## src/rtl/ch_event_frontend.sv

```systemverilog
// ch_event_frontend
//   Input conditioning and event arbitration in front of the multi-channel
//   counter/serializer core. Each raw channel goes through a synchronizer,
//   a glitch filter and a rising-edge detector. Detected edges set a pending
//   flag per channel. Pending flags are granted round-robin onto a single
//   valid/ready event stream that carries the channel index. An edge that
//   arrives while its channel is already pending is recorded in a sticky
//   overflow flag.
//   Build option: define CH_BOTHEDGE_EN to also report falling edges. This
//   adds the ev_edge output (1 = rising, 0 = falling).
module ch_event_frontend #(
    parameter int NCH         = 8,
    parameter int IDX_W       = 3,
    parameter int SYNC_STAGES = 2,
    parameter int FILT_LEN    = 2
) (
    input  logic             clk,
    input  logic             reset,
    input  logic [NCH-1:0]   ch_in,
    output logic             ev_valid,
    input  logic             ev_ready,
    output logic [IDX_W-1:0] ev_ch,
`ifdef CH_BOTHEDGE_EN
    output logic             ev_edge,
`endif
    output logic [NCH-1:0]   pend,
    output logic [NCH-1:0]   ovf_ch,
    output logic             ovf_any,
    input  logic             clr_ovf
);

    // A filter decision is trusted only once the sync chain and the history
    // contain samples taken after reset, not the values that reset loaded.
    localparam int FILL_N = SYNC_STAGES + FILT_LEN;
    localparam int FILL_W = $clog2(FILL_N + 1);

    logic [SYNC_STAGES-1:0][NCH-1:0] sync_q, sync_d;
    logic [NCH-1:0][FILT_LEN-1:0]    hist_q, hist_d;
    logic [NCH-1:0]                  filt_q, filt_d;
    logic [NCH-1:0]                  arm_q, arm_d;
    logic [FILL_W-1:0]               fill_q, fill_d;

    logic [NCH-1:0] set_r, clr_r, avail_r, rise_q, rise_d;
`ifdef CH_BOTHEDGE_EN
    logic [NCH-1:0] set_f, clr_f, avail_f, fall_q, fall_d;
    logic           ev_edge_q, ev_edge_d;
`endif
    logic [NCH-1:0]   ovf_q, ovf_d;
    logic             ev_valid_q, ev_valid_d;
    logic [IDX_W-1:0] ev_ch_q, ev_ch_d;
    logic [IDX_W-1:0] ptr_q, ptr_d;
    logic             xfer;

    // Synchronize, filter and arm each channel, and detect filtered edges.
    always_comb begin
        // NOTE: every signal driven here gets a default before any branch, so no path can infer a latch.
        sync_d = sync_q;
        hist_d = hist_q;
        filt_d = filt_q;
        arm_d  = arm_q;
        set_r  = '0;
`ifdef CH_BOTHEDGE_EN
        set_f  = '0;
`endif
        sync_d[0] = ch_in;
        for (int k = 1; k < SYNC_STAGES; k++) begin
            sync_d[k] = sync_q[k-1];
        end
        fill_d = (fill_q == FILL_W'(FILL_N)) ? fill_q : fill_q + FILL_W'(1);

        for (int i = 0; i < NCH; i++) begin
            hist_d[i][0] = sync_q[SYNC_STAGES-1][i];
            for (int k = 1; k < FILT_LEN; k++) begin
                hist_d[i][k] = hist_q[i][k-1];
            end
            if ((fill_q == FILL_W'(FILL_N)) && ((&hist_q[i]) || !(|hist_q[i]))) begin
                if (!arm_q[i]) begin
                    // The first stable level after reset only arms the channel.
                    arm_d[i]  = 1'b1;
                    filt_d[i] = hist_q[i][0];
                end else if (hist_q[i][0] != filt_q[i]) begin
                    filt_d[i] = hist_q[i][0];
                    set_r[i]  = hist_q[i][0];
`ifdef CH_BOTHEDGE_EN
                    set_f[i]  = !hist_q[i][0];
`endif
                end
            end
        end
    end

    // Pending flags and overflow: a new edge beats a grant-clear, and a new overflow beats clr_ovf.
    always_comb begin
        xfer  = ev_valid_q && ev_ready;
        clr_r = '0;
`ifdef CH_BOTHEDGE_EN
        clr_f = '0;
        if (xfer && ev_edge_q) clr_r[ev_ch_q] = 1'b1;
        if (xfer && !ev_edge_q) clr_f[ev_ch_q] = 1'b1;
        avail_f = fall_q & ~clr_f;
        fall_d  = set_f | avail_f;
`else
        if (xfer) clr_r[ev_ch_q] = 1'b1;
`endif
        avail_r = rise_q & ~clr_r;
        rise_d  = set_r | avail_r;
        ovf_d   = (set_r & avail_r) | (ovf_q & {NCH{!clr_ovf}});
`ifdef CH_BOTHEDGE_EN
        ovf_d   = ovf_d | (set_f & avail_f);
`endif
    end

    // Round-robin grant into the output register whenever it is empty or being drained.
    always_comb begin
        int               idx;
        logic [IDX_W-1:0] idx_v;
        logic             found;
        ev_valid_d = ev_valid_q;
        ev_ch_d    = ev_ch_q;
        ptr_d      = ptr_q;
`ifdef CH_BOTHEDGE_EN
        ev_edge_d  = ev_edge_q;
`endif
        idx   = 0;
        idx_v = '0;
        found = 1'b0;
        if (!ev_valid_q || xfer) begin
            ev_valid_d = 1'b0;
            for (int k = 0; k < NCH; k++) begin
                idx = int'(ptr_q) + k;
                if (idx >= NCH) idx = idx - NCH;
                idx_v = IDX_W'(idx);
`ifdef CH_BOTHEDGE_EN
                if (!found && (avail_r[idx_v] || avail_f[idx_v])) begin
                    ev_edge_d = avail_r[idx_v];
`else
                if (!found && avail_r[idx_v]) begin
`endif
                    found      = 1'b1;
                    ev_valid_d = 1'b1;
                    ev_ch_d    = idx_v;
                    ptr_d      = (idx == NCH - 1) ? '0 : IDX_W'(idx + 1);
                end
            end
        end
    end

    // State registers; reset takes priority, even over a transfer in progress.
    always_ff @(posedge clk) begin
        // NOTE: sequential state uses non-blocking assignments so every flop samples pre-edge values.
        if (reset) begin
            sync_q     <= '0;
            hist_q     <= '0;
            filt_q     <= '0;
            arm_q      <= '0;
            fill_q     <= '0;
            rise_q     <= '0;
            ovf_q      <= '0;
            ev_valid_q <= 1'b0;
            ev_ch_q    <= '0;
            ptr_q      <= '0;
`ifdef CH_BOTHEDGE_EN
            fall_q     <= '0;
            ev_edge_q  <= 1'b0;
`endif
        end else begin
            sync_q     <= sync_d;
            hist_q     <= hist_d;
            filt_q     <= filt_d;
            arm_q      <= arm_d;
            fill_q     <= fill_d;
            rise_q     <= rise_d;
            ovf_q      <= ovf_d;
            ev_valid_q <= ev_valid_d;
            ev_ch_q    <= ev_ch_d;
            ptr_q      <= ptr_d;
`ifdef CH_BOTHEDGE_EN
            fall_q     <= fall_d;
            ev_edge_q  <= ev_edge_d;
`endif
        end
    end

    assign ev_valid = ev_valid_q;
    assign ev_ch    = ev_ch_q;
`ifdef CH_BOTHEDGE_EN
    assign ev_edge  = ev_edge_q;
    assign pend     = rise_q | fall_q;
`else
    assign pend     = rise_q;
`endif
    assign ovf_ch   = ovf_q;
    assign ovf_any  = |ovf_q;

endmodule

```

## config.mk

```make
export PLATFORM = ihp-sg13g2
export DESIGN_NAME = ch_event_frontend
export DESIGN_NICKNAME = d
export VERILOG_FILES = /design/src/rtl/ch_event_frontend.sv
export SDC_FILE = /design/constraint.sdc
export NUM_CORES = 1
export LEC_CHECK = 0
export ABC_AREA = 1
export ABC_CLOCK_PERIOD_IN_PS = 4200
export BUFFER_PORTS_ARGS = -buffer_cell sg13g2_buf_2
export CAP_MARGIN = 10
export CORE_UTILIZATION = 45
export DETAILED_ROUTE_END_ITERATION = 16
export PLACE_DENSITY = 0.64
export SLEW_MARGIN = 30
export SYNTH_ARGS = -nofsm -noshare
export SYNTH_HDL_FRONTEND = slang
export SYNTH_SLANG_ARGS = --single-unit
```

## constraint.sdc

```tcl
create_clock -name clk -period 4.2 [get_ports clk]
set_clock_uncertainty 0.05 [all_clocks]
set_input_delay 0.42 -clock clk [delete_from_list [all_inputs] [get_ports clk]]
set_output_delay 0.42 -clock clk [all_outputs]
set_load 0.005 [all_outputs]
```

==> run metrics, run 1 <==
Diodes inserted 0; post-cts hold buffer count 0; sequential area share after synthesis 52.4%; status finished, violations left; number of synthesis warnings 1; Clock Power Share between 20% and 30%; DRT antenna net count 0; number of H-tree levels 4; WL/cell 18.7 um; CP endpoint kind register; Netlist Area Pre-Place 0.00691 sq mm; CP Class register to register; # IOs 33; post-CTS setup buffers 0; crit-path max FO 6; P per Cell Area approximately 260 mW/mm^2; max-fanout violation count 1; failing checks max-fanout violations; Syn-to-layout area delta 17.4%; CTS Buffer Depth 2; Final Cycle Share 51.9%; commonest non-fill, non-tap cells in the layout dfrbpq_1, tiehi, nand2_1; Final setup viols 0; leading area contributor after synthesis dfrbpq_1; Synth area leaders dfrbpq_1, nand2_1, a21oi_1; Reg-to-Reg Start ptr_q[0]; initial DRC count between 150 and 200; Final Net Count ~600; die area between 0.02 and 0.03 sq mm; Vias per Instance ~5.2; Final Util between 50% and 60%; Slew Limit Fails 0; Mapped Cells approximately 450; DIE HEIGHT 159 um; Setup Slack @ Placement a little under 2000 ps; Mean Syn Cell Area 15.2 sq um; layout cell share with drive strength beyond 1 between 10% and 20%; WP data arrival 2340 ps; Fmax between 400 and 500 MHz; # DRC 0; routability congestion estimate 0.506; Initial Utilization 46.3%; Final Hold Vio Count 0; Seq pwr share slightly below 50%; vias in the first global route 3096; num tapcells 0; initial antenna violation count 0; Num CTS Buffers 17; crit path launch ptr_q[0]; hold depth 2; Worst-path clk slew 40 ps; crit path capture ev_ch[1]; worst relative slew slack between 80 and 90%; HPWL after DPL 8600 um; synthesized flop and latch total between 70 and 80; worst min path class input pin to register; first-pass GRT wire length roughly 18000 um; Chip Width 159 um; core area around 0.015 sq mm; Setup TNS 0 ps; port buffer count 32; Unique masters post-synth 28; worst skew pair latency around 330 ps; VDD IR max between 3000 and 4000 uV; dpl cells roughly 570; Lkg Pwr 454 nW; Root Buffer buf_4; shortest period the worst path allows between 2000 and 2500 ps; GRT Residual Overflow 0; hold path start reset; R2R cell count 16; final WL approximately 11000 um; non-filler cells, final 588; FP Rows 32; switching share of total power 28.2%; Cell Int Power between 1.5 and 2 mW; Reg-to-Reg End ev_ch[1]; Comb power frac about 29%; total of cells resized after clock tree synthesis 0; Final Hold Slack approximately 190 ps; RSZ-0062 raised after global routing no; Pre-antenna DRT Iters 4; CTS sink cnt 74; worst-margin pin slew approximately 320 ps; reg-to-reg setup timing slack 2020 ps; Yosys top cell area share a little over half; largest net degree at the start of global routing 17; TritonCTS clock tree done; Critical Path RT ~4400 ps; routed via count between 3000 and 4000; fin worst setup slack 2020 ps; Total GRT Usage 6.17%; type of origin of the critical path register; Max Cap Viol 0; switching power about 0.61 mW
## sequential cells by signal (all words and copies together) (netlist names)
name	flops
arm_q	8
ev_ch	3
ev_valid	1
fill_q	3
filt_q	8
hist_d	16
hist_q	8
ovf_ch	8
pend	8
ptr_q	3
sync_d	8
## cells in the mapped netlist, drive strengths merged
| master | instances |
|---|---|
| a22oi | 1 |
| nor4 | 2 |
| inv | 57 |
| xnor2 | 3 |
| dfrbpq | 74 |
| nor2 | 49 |
| buf | 11 |
| nor2b | 34 |
| tiehi | 1 |
| nand3 | 46 |
| nand2b | 18 |
| nor3 | 6 |
| xor2 | 1 |
| a21o | 1 |
| o21ai | 5 |
| nand3b | 9 |
| a21oi | 60 |
| or2 | 1 |
| and3 | 3 |
| nand2 | 72 |
## kinds of logic (layout without fill, tap and decap cells)
family          Yosys count  in the layout  synth area share, %
other cells               1             74                0.105
flops                    74             74                 52.4
compound gates           67             67                 9.74
simple gates            240            240                 29.8
buf+inv                  68            129                 7.06
xor+xnor                  4              4                0.840
## worst min-delay path by stage
| stage | endpoint | slack [ps] |
|---|---|---|
| floorplan | hist_d[0] | 200 |
| global placement | hist_d[2] | 200 |
| detailed placement | hist_d[3] | 200 |
| CTS | sync_d[15] | 180 |
| global route | sync_d[9] | 160 |
| finish | sync_d[15] | 190 |
## worst max-delay path: stages, from the launching register on
cell and delay [ps]:
dfrbpq_1 240, buf_1 190, xnor2_1 250, inv_2 130, nand3_1 130, nand3_1 80, nand2_2 80, nor2_2 100
nand3_1 170, nor3_1 150, nand3_1 140, nand2_1 60, nand2_1 70, nand2_1 40, nand2_1 40, nor2b_1 80
nor2b_2 40
## power groups by stage
stage | sequential (mW) | combinational, mW | clock (mW)
6_report | 1.03 | 0.632 | 0.480
5_1_grt | 1.04 | 0.709 | 0.523
4_1_cts | 1.03 | 0.622 | 0.495
3_5_place_dp | 1.04 | 0.619 | 0
3_3_place_gp | 1.04 | 0.612 | 0
2_1_floorplan | 1.04 | 0.518 | 0
## cell type report
type,count,area [sq um]
inverters,57,321
clock inverters,6,32.7
repair buffers,49,414
tie cells,74,537
flip-flops and latches,74,3630
multi-input cells,311,2790
clock buffers,17,392
fillers,870,6810
## metrics by stage
stage               total power [mW]  instance area (sq um)
detailed placement              1.66                   7690
finish                          2.15                   8110
global placement                1.66                   7690
global route                    2.27                   8110
floorplan                       1.55                   7440
CTS                             2.15                   8110
## layer usage
metal	vias up	GRT usage (%)	wire (um)
Metal5	-	0	0
Metal4	0	0.107	219
Metal3	59	9.80	4820
Metal2	1299	15.5	5950
Metal1	1709	-	-
Power figures use the tool's default switching activity.
==> inputs of run 2 (changes only) <==
- ABC_CLOCK_PERIOD_IN_PS: 4200 -> 1800
- PLACE_DENSITY: 0.64 -> 0.67
- clock period: 4.2 -> 1.8 ns (I/O delays scaled with it)
==> run 2 against run 1 <==
Net effect: the run ends with max-fanout violations, negative setup slack unresolved; critical path depth rose by 4; fmax grew 16%; routed wire length up 8.3%; count of clock-buffer cells in the layout stayed put; via count increased by 7.7%; critical endpoint unchanged; largest power group unchanged.
==> run metrics, run 2 (synthesized netlist as in run 1, its figures left out) <==
DIE HEIGHT 159 um (unchanged); Final Cycle Share 104% (+53 points); DRT antenna net count 0 (unchanged); Pre-antenna DRT Iters 4 (unchanged); Reg-to-Reg End ev_ch[1]; initial DRC count 130 (-28%); vias in the first global route 3338 (+7.8%); CP max stage cell dfrbpq_2; commonest non-fill, non-tap cells in the layout buf_1, tiehi, dfrbpq_1; HPWL after DPL 9250 um (+7.5%); worst-margin pin slew 255 ps (-60.0 ps); Placed Area 0.00812 sq mm (+5.6%); GRT Residual Overflow 0 (unchanged); WP data arrival 2040 ps (-300 ps); CP Class register to register; Setup Slack @ Placement -82.7 ps (-2040 ps); die area 0.0253 sq mm (unchanged); commonest non-fill, non-tap cell in the layout buf_1; CP peak stage delay 190 ps (-60 ps); Final Hold Vio Count 0 (unchanged); CP endpoint kind register; layout cell share with drive strength beyond 1 17.7% (+3.9 points); worst skew pair latency 340 ps (about the same); reg-to-reg setup timing slack -80 ps (-2100 ps); shortest period the worst path allows 1880 ps (-298 ps); R2R cell count 20 (+4); crit path capture ev_ch[1]; Slew Limit Fails 0 (unchanged); # DRC 0 (unchanged); number of H-tree levels 4 (unchanged); CTS Buffer Depth 2 (unchanged); Vias per Instance 4.94 (-5.2%); crit-path cells nand2_2 -> nor2_2 -> buf_1 -> nand2_1 -> nand3_1 -> nand3_1 -> nand3_1 -> nand2_2 -> nor2_2 -> nand3_1 -> inv_2 -> buf_1 -> nand3_1 -> buf_4 -> nand2_1 -> a21oi_2 -> nand2_1 -> nand2_1 -> nor2b_1 -> nor2b_2; Lkg Pwr 418 nW (-8.0%); Reg-to-Reg Start ev_valid; max-fanout violation count 1 (unchanged); Worst-path clk slew 40 ps (about the same); largest net degree at the start of global routing 17 (unchanged); CTS sink cnt 74 (unchanged); num tapcells 0 (unchanged); Critical Path RT 1960 ps (-2400 ps); final WL 11900 um (+8.3%); worst min path class input pin to register; Max Cap Viol 0 (unchanged); port buffer count 32 (unchanged); # IOs 33 (unchanged); Final Net Count 676 (+13%); crit path launch ev_valid; Initial Utilization 46.3% (unchanged); routability congestion estimate 0.498 (-1.6%); status finished, violations left; Root Buffer buf_4; Fmax 532 MHz (+16%); first-pass GRT wire length 19800 um (+7.8%); Metal3 wire length 4930 um (+2.3%); Diodes inserted 0 (unchanged); Syn-to-layout area delta 29.0%; type of origin of the critical path register; initial antenna violation count 0 (unchanged); Num CTS Buffers 17 (unchanged); crit-path max FO 5 (-1); fin worst setup slack -80.8 ps (-2100 ps); max FFs per register 16 (unchanged); WL/cell 17.8 um (-4.7%); routed via count 3303 (+7.7%); FP Rows 32 (unchanged); TritonCTS clock tree done; Chip Width 159 um (unchanged); Total GRT Usage 6.70% (+0.52 points); failing checks max-fanout violations, negative setup slack; core area 0.0149 sq mm (unchanged); Final setup viols 7 (+7); Metal4 wire len 486 um (+120%); worst relative slew slack 89.8% (+2.4 points); Finished Cell Area 0.00892 sq mm (+9.9%); Metal2 WL 6480 um (+8.9%); Final Util 59.8% (+5.4 points); Worst path most repeated cell nand3_1; VDD IR max 19800 uV (+440%); RSZ-0062 raised after global routing yes; P per Cell Area 614 mW/mm^2 (+130%)
## run 2: worst min-delay path by stage
stage | start | end | slack (ps) | cells after the start
final | reset | pend[0] | 70 | 3
after global routing | reset | pend[4] | 40 | 3
after CTS | reset | pend[0] | 70 | 3
after detailed placement | sync_d[13] | hist_d[10] | 200 | 1
after global placement | sync_d[15] | hist_d[14] | 200 | 1
after floorplan | sync_d[8] | hist_d[0] | 200 | 1
## run 2: timing repair
item / in CTS / in global routing
pin swaps: 4 / 18
endpoints found under the setup margin: 7 / 7
setup buffers: 0 / 16
resized for setup: 8 / 25
endpoints found under the hold margin: 8 / 0
hold buffers: 8 / 0
## run 2: where the power goes
group	switching [mW]	total [mW]	internal, mW
Clock	0.441	1.12	0.679
Sequential	0.0457	2.41	2.37
Combinational	1.08	1.94	0.854
## run 2: final cells by class
class                      instances  area [sq um]
clock buffer                      17           392
clock inverter                     6          32.7
fill                             813          6010
inverter                          57           330
multi-input combinational        311          2880
sequential                        74          3630
tie                               74           537
timing repair buffer             129          1100
## run 2: critical path, delay by kind of cell, from the launching register on
family                 cells  cell delay, ps
AO/OA/AOI/OAI              1              60
buffers and inverters      4             350
flip-flops                 1             190
AND/OR/NAND/NOR           15            1120
## run 2: metrics by stage
stage	instances	TNS [ps]	total power [mW]	hold WS (ps)
after floorplan	527	0	3.63	196
after detailed placement	621	-388	4.15	199
final	668	-370	5.47	69.9
after global placement	621	-65.6	4.11	198
after global routing	668	-1430	5.82	42.2
after CTS	652	-42.3	5.33	67.3
## run 2: metal layers
| metal | global-route usage, % | vias up | part of all wire (%) |
|---|---|---|---|
| Metal5 | 0 | - | 0 |
| Metal4 | 0 | 0 | 4.1 |
| Metal3 | 10.2 | 69 | 41 |
| Metal2 | 17.4 | 1363 | 54 |
| Metal1 | - | 1871 | - |
==> inputs of run 3 (changes only) <==
- ABC_CLOCK_PERIOD_IN_PS: 1800 -> 2000
- CORE_MARGIN: not set -> 25
- PLACE_DENSITY: 0.67 -> 0.64
- clock period: 1.8 -> 2 ns (I/O delays scaled with it)
==> run 3 against run 2 <==
Net effect: the flow finishes with violations (max-fanout violations); flip-flop and latch count did not move; sequential share of layout area rose by 1.9 points; total power fell by 15%; die area rose by 20%; routed wire length fell by 1.1%; critical endpoint unchanged; largest cell class unchanged.
==> run metrics, run 3 (synthesized netlist as in run 1, its figures left out) <==
Total GRT Usage 5.39% (-1.3 points); number of H-tree levels 4 (unchanged); # DRC 0 (unchanged); Fmax 513 MHz (-3.6%); HPWL after DPL 9080 um (-1.8%); Root Buffer buf_4; Vias per Instance 5.13 (+3.8%); DIE HEIGHT 174 um (+9.4%); worst skew pair latency 330 ps (about the same); Final Util 57.1% (-2.7 points); Final setup viols 0 (-7); layout cell share with drive strength beyond 1 15.7% (-1.9 points); worst relative slew slack 92.4% (+2.6 points); failing checks max-fanout violations; TritonCTS clock tree done; DRT antenna net count 0 (unchanged); status finished, violations left; shortest period the worst path allows 1950 ps (+69.4 ps); Setup TNS 0 ps (+370 ps); Initial Utilization 46.3% (unchanged); VDD IR max 15800 uV (-21%); initial antenna violation count 0 (unchanged); Final Hold Vio Count 0 (unchanged); commonest non-fill, non-tap cells in the layout tiehi, dfrbpq_1, nand2_1; first-pass GRT wire length 19200 um (-2.8%); Pre-antenna DRT Iters 4 (unchanged); Finished Cell Area 0.00851 sq mm (-4.5%); worst-margin pin slew 190 ps (-65.2 ps); routed via count 3197 (-3.2%); Syn-to-layout area delta 23.2%; Critical Path RT 2160 ps (+200 ps); CP Class register to register; routability congestion estimate 0.514 (+3.1%); # IOs 33 (unchanged); Chip Width 174 um (+9.4%); type of origin of the critical path register; WL/cell 18.9 um (+6.0%); die area 0.0303 sq mm (+20%); non-filler cells, final 623 (-6.7%); initial DRC count 139 (+6.9%); RSZ-0062 raised after global routing yes; port buffer count 32 (unchanged); fill count 851 (+4.7%); CTS sink cnt 74 (unchanged); GRT Residual Overflow 0 (unchanged); Diodes inserted 0 (unchanged); Lkg Pwr 436 nW (+4.5%); P per Cell Area 545 mW/mm^2 (-11%); Final Hold Slack 114 ps (+44.2 ps); CTS Buffer Depth 2 (unchanged); Num CTS Buffers 17 (unchanged); CP endpoint kind register; final WL 11800 um (-1.1%); dpl cells 572 (-7.9%); commonest non-fill, non-tap cell in the layout tiehi; max-fanout violation count 1 (unchanged); fin worst setup slack 49.8 ps (+131 ps); Final Net Count 631 (-6.7%); Placed Area 0.00774 sq mm (-4.7%); Setup Slack @ Placement -3.47 ps (+79.3 ps); core area 0.0149 sq mm (unchanged); largest net degree at the start of global routing 17 (unchanged); crit-path max FO 5 (unchanged); worst min path class input pin to register; vias in the first global route 3218 (-3.6%); max FFs per register 16 (unchanged); total chip power 4.64 mW (-15%); Final Cycle Share 97.5% (-7.0 points); Slew Limit Fails 0 (unchanged); num tapcells 0 (unchanged); Worst-path clk slew 30 ps (about the same); FP Rows 32 (unchanged); WP data arrival 2110 ps (+70 ps); Max Cap Viol 0 (unchanged)
## run 3: cell count changes in the layout (fill, tap and decap cells not counted), moves of 2 or more
cell / previous run / this run
buf_1: 82 / 37
nand2_1: 55 / 64
nand2_2: 17 / 8
a21oi_1: 44 / 48
a21oi_2: 16 / 12
inv_1: 54 / 57
inv_2: 8 / 6
nor2_1: 40 / 42
nor2_2: 9 / 7
## run 3: area by class of cell
type / instances / area (sq um) / area share [%]
inverters: 57 / 321 / 3.77
clock buffers: 17 / 392 / 4.60
flip-flops and latches: 74 / 3630 / 42.7
clock inverters: 6 / 32.7 / 0.384
repair buffers: 84 / 780 / 9.16
tie cells: 74 / 537 / 6.31
multi-input cells: 311 / 2820 / 33.1
## run 3: worst max-delay path, stage by stage (launching register included)
cell and delay, ps:
dfrbpq_2 200, nand2_2 60, nor2_2 160, nand2_2 110, nand3_1 80, nand3_1 140
nand3_1 100, nand2_2 80, nor2_2 70, nand3_1 150, inv_2 60, nand3_1 140
nor2_2 180, a21oi_2 60, nand2_1 40, nand2_1 40, nor2b_2 90, nor2b_2 40
## run 3: metal layers
metal   GRT usage (%)  wire [um]  vias up
Metal4              0        395        4
Metal1              -          -     1776
Metal2           13.0       5930     1350
Metal5              0         24        -
Metal3           8.99       5420       67
## run 3: worst paths after layout
check / startpoint / endpoint / slack, ps / cells past startpoint
max reg2reg: ev_valid / ev_ch[1] / 50 / 17
max: ev_valid / ev_ch[1] / 50 / 17
min: clr_ovf / ovf_ch[2] / 110 / 4
min reg2reg: hist_d[6] / hist_d[7] / 210 / 1
## run 3: repair_timing
item | CTS | global route
endpoints found under the hold margin | 8 | 0
endpoints found under the setup margin | 1 | 7
setup buffers | 2 | 17
hold buffers | 9 | 0
gates cloned | 0 | 0
pin swaps | 0 | 20
gates resized for setup | 0 | 14
## run 3: where the power goes
group          total, mW  internal, mW  switching [mW]
Sequential          2.18          2.13          0.0488
Combinational       1.47         0.601           0.866
Clock              0.997         0.610           0.386
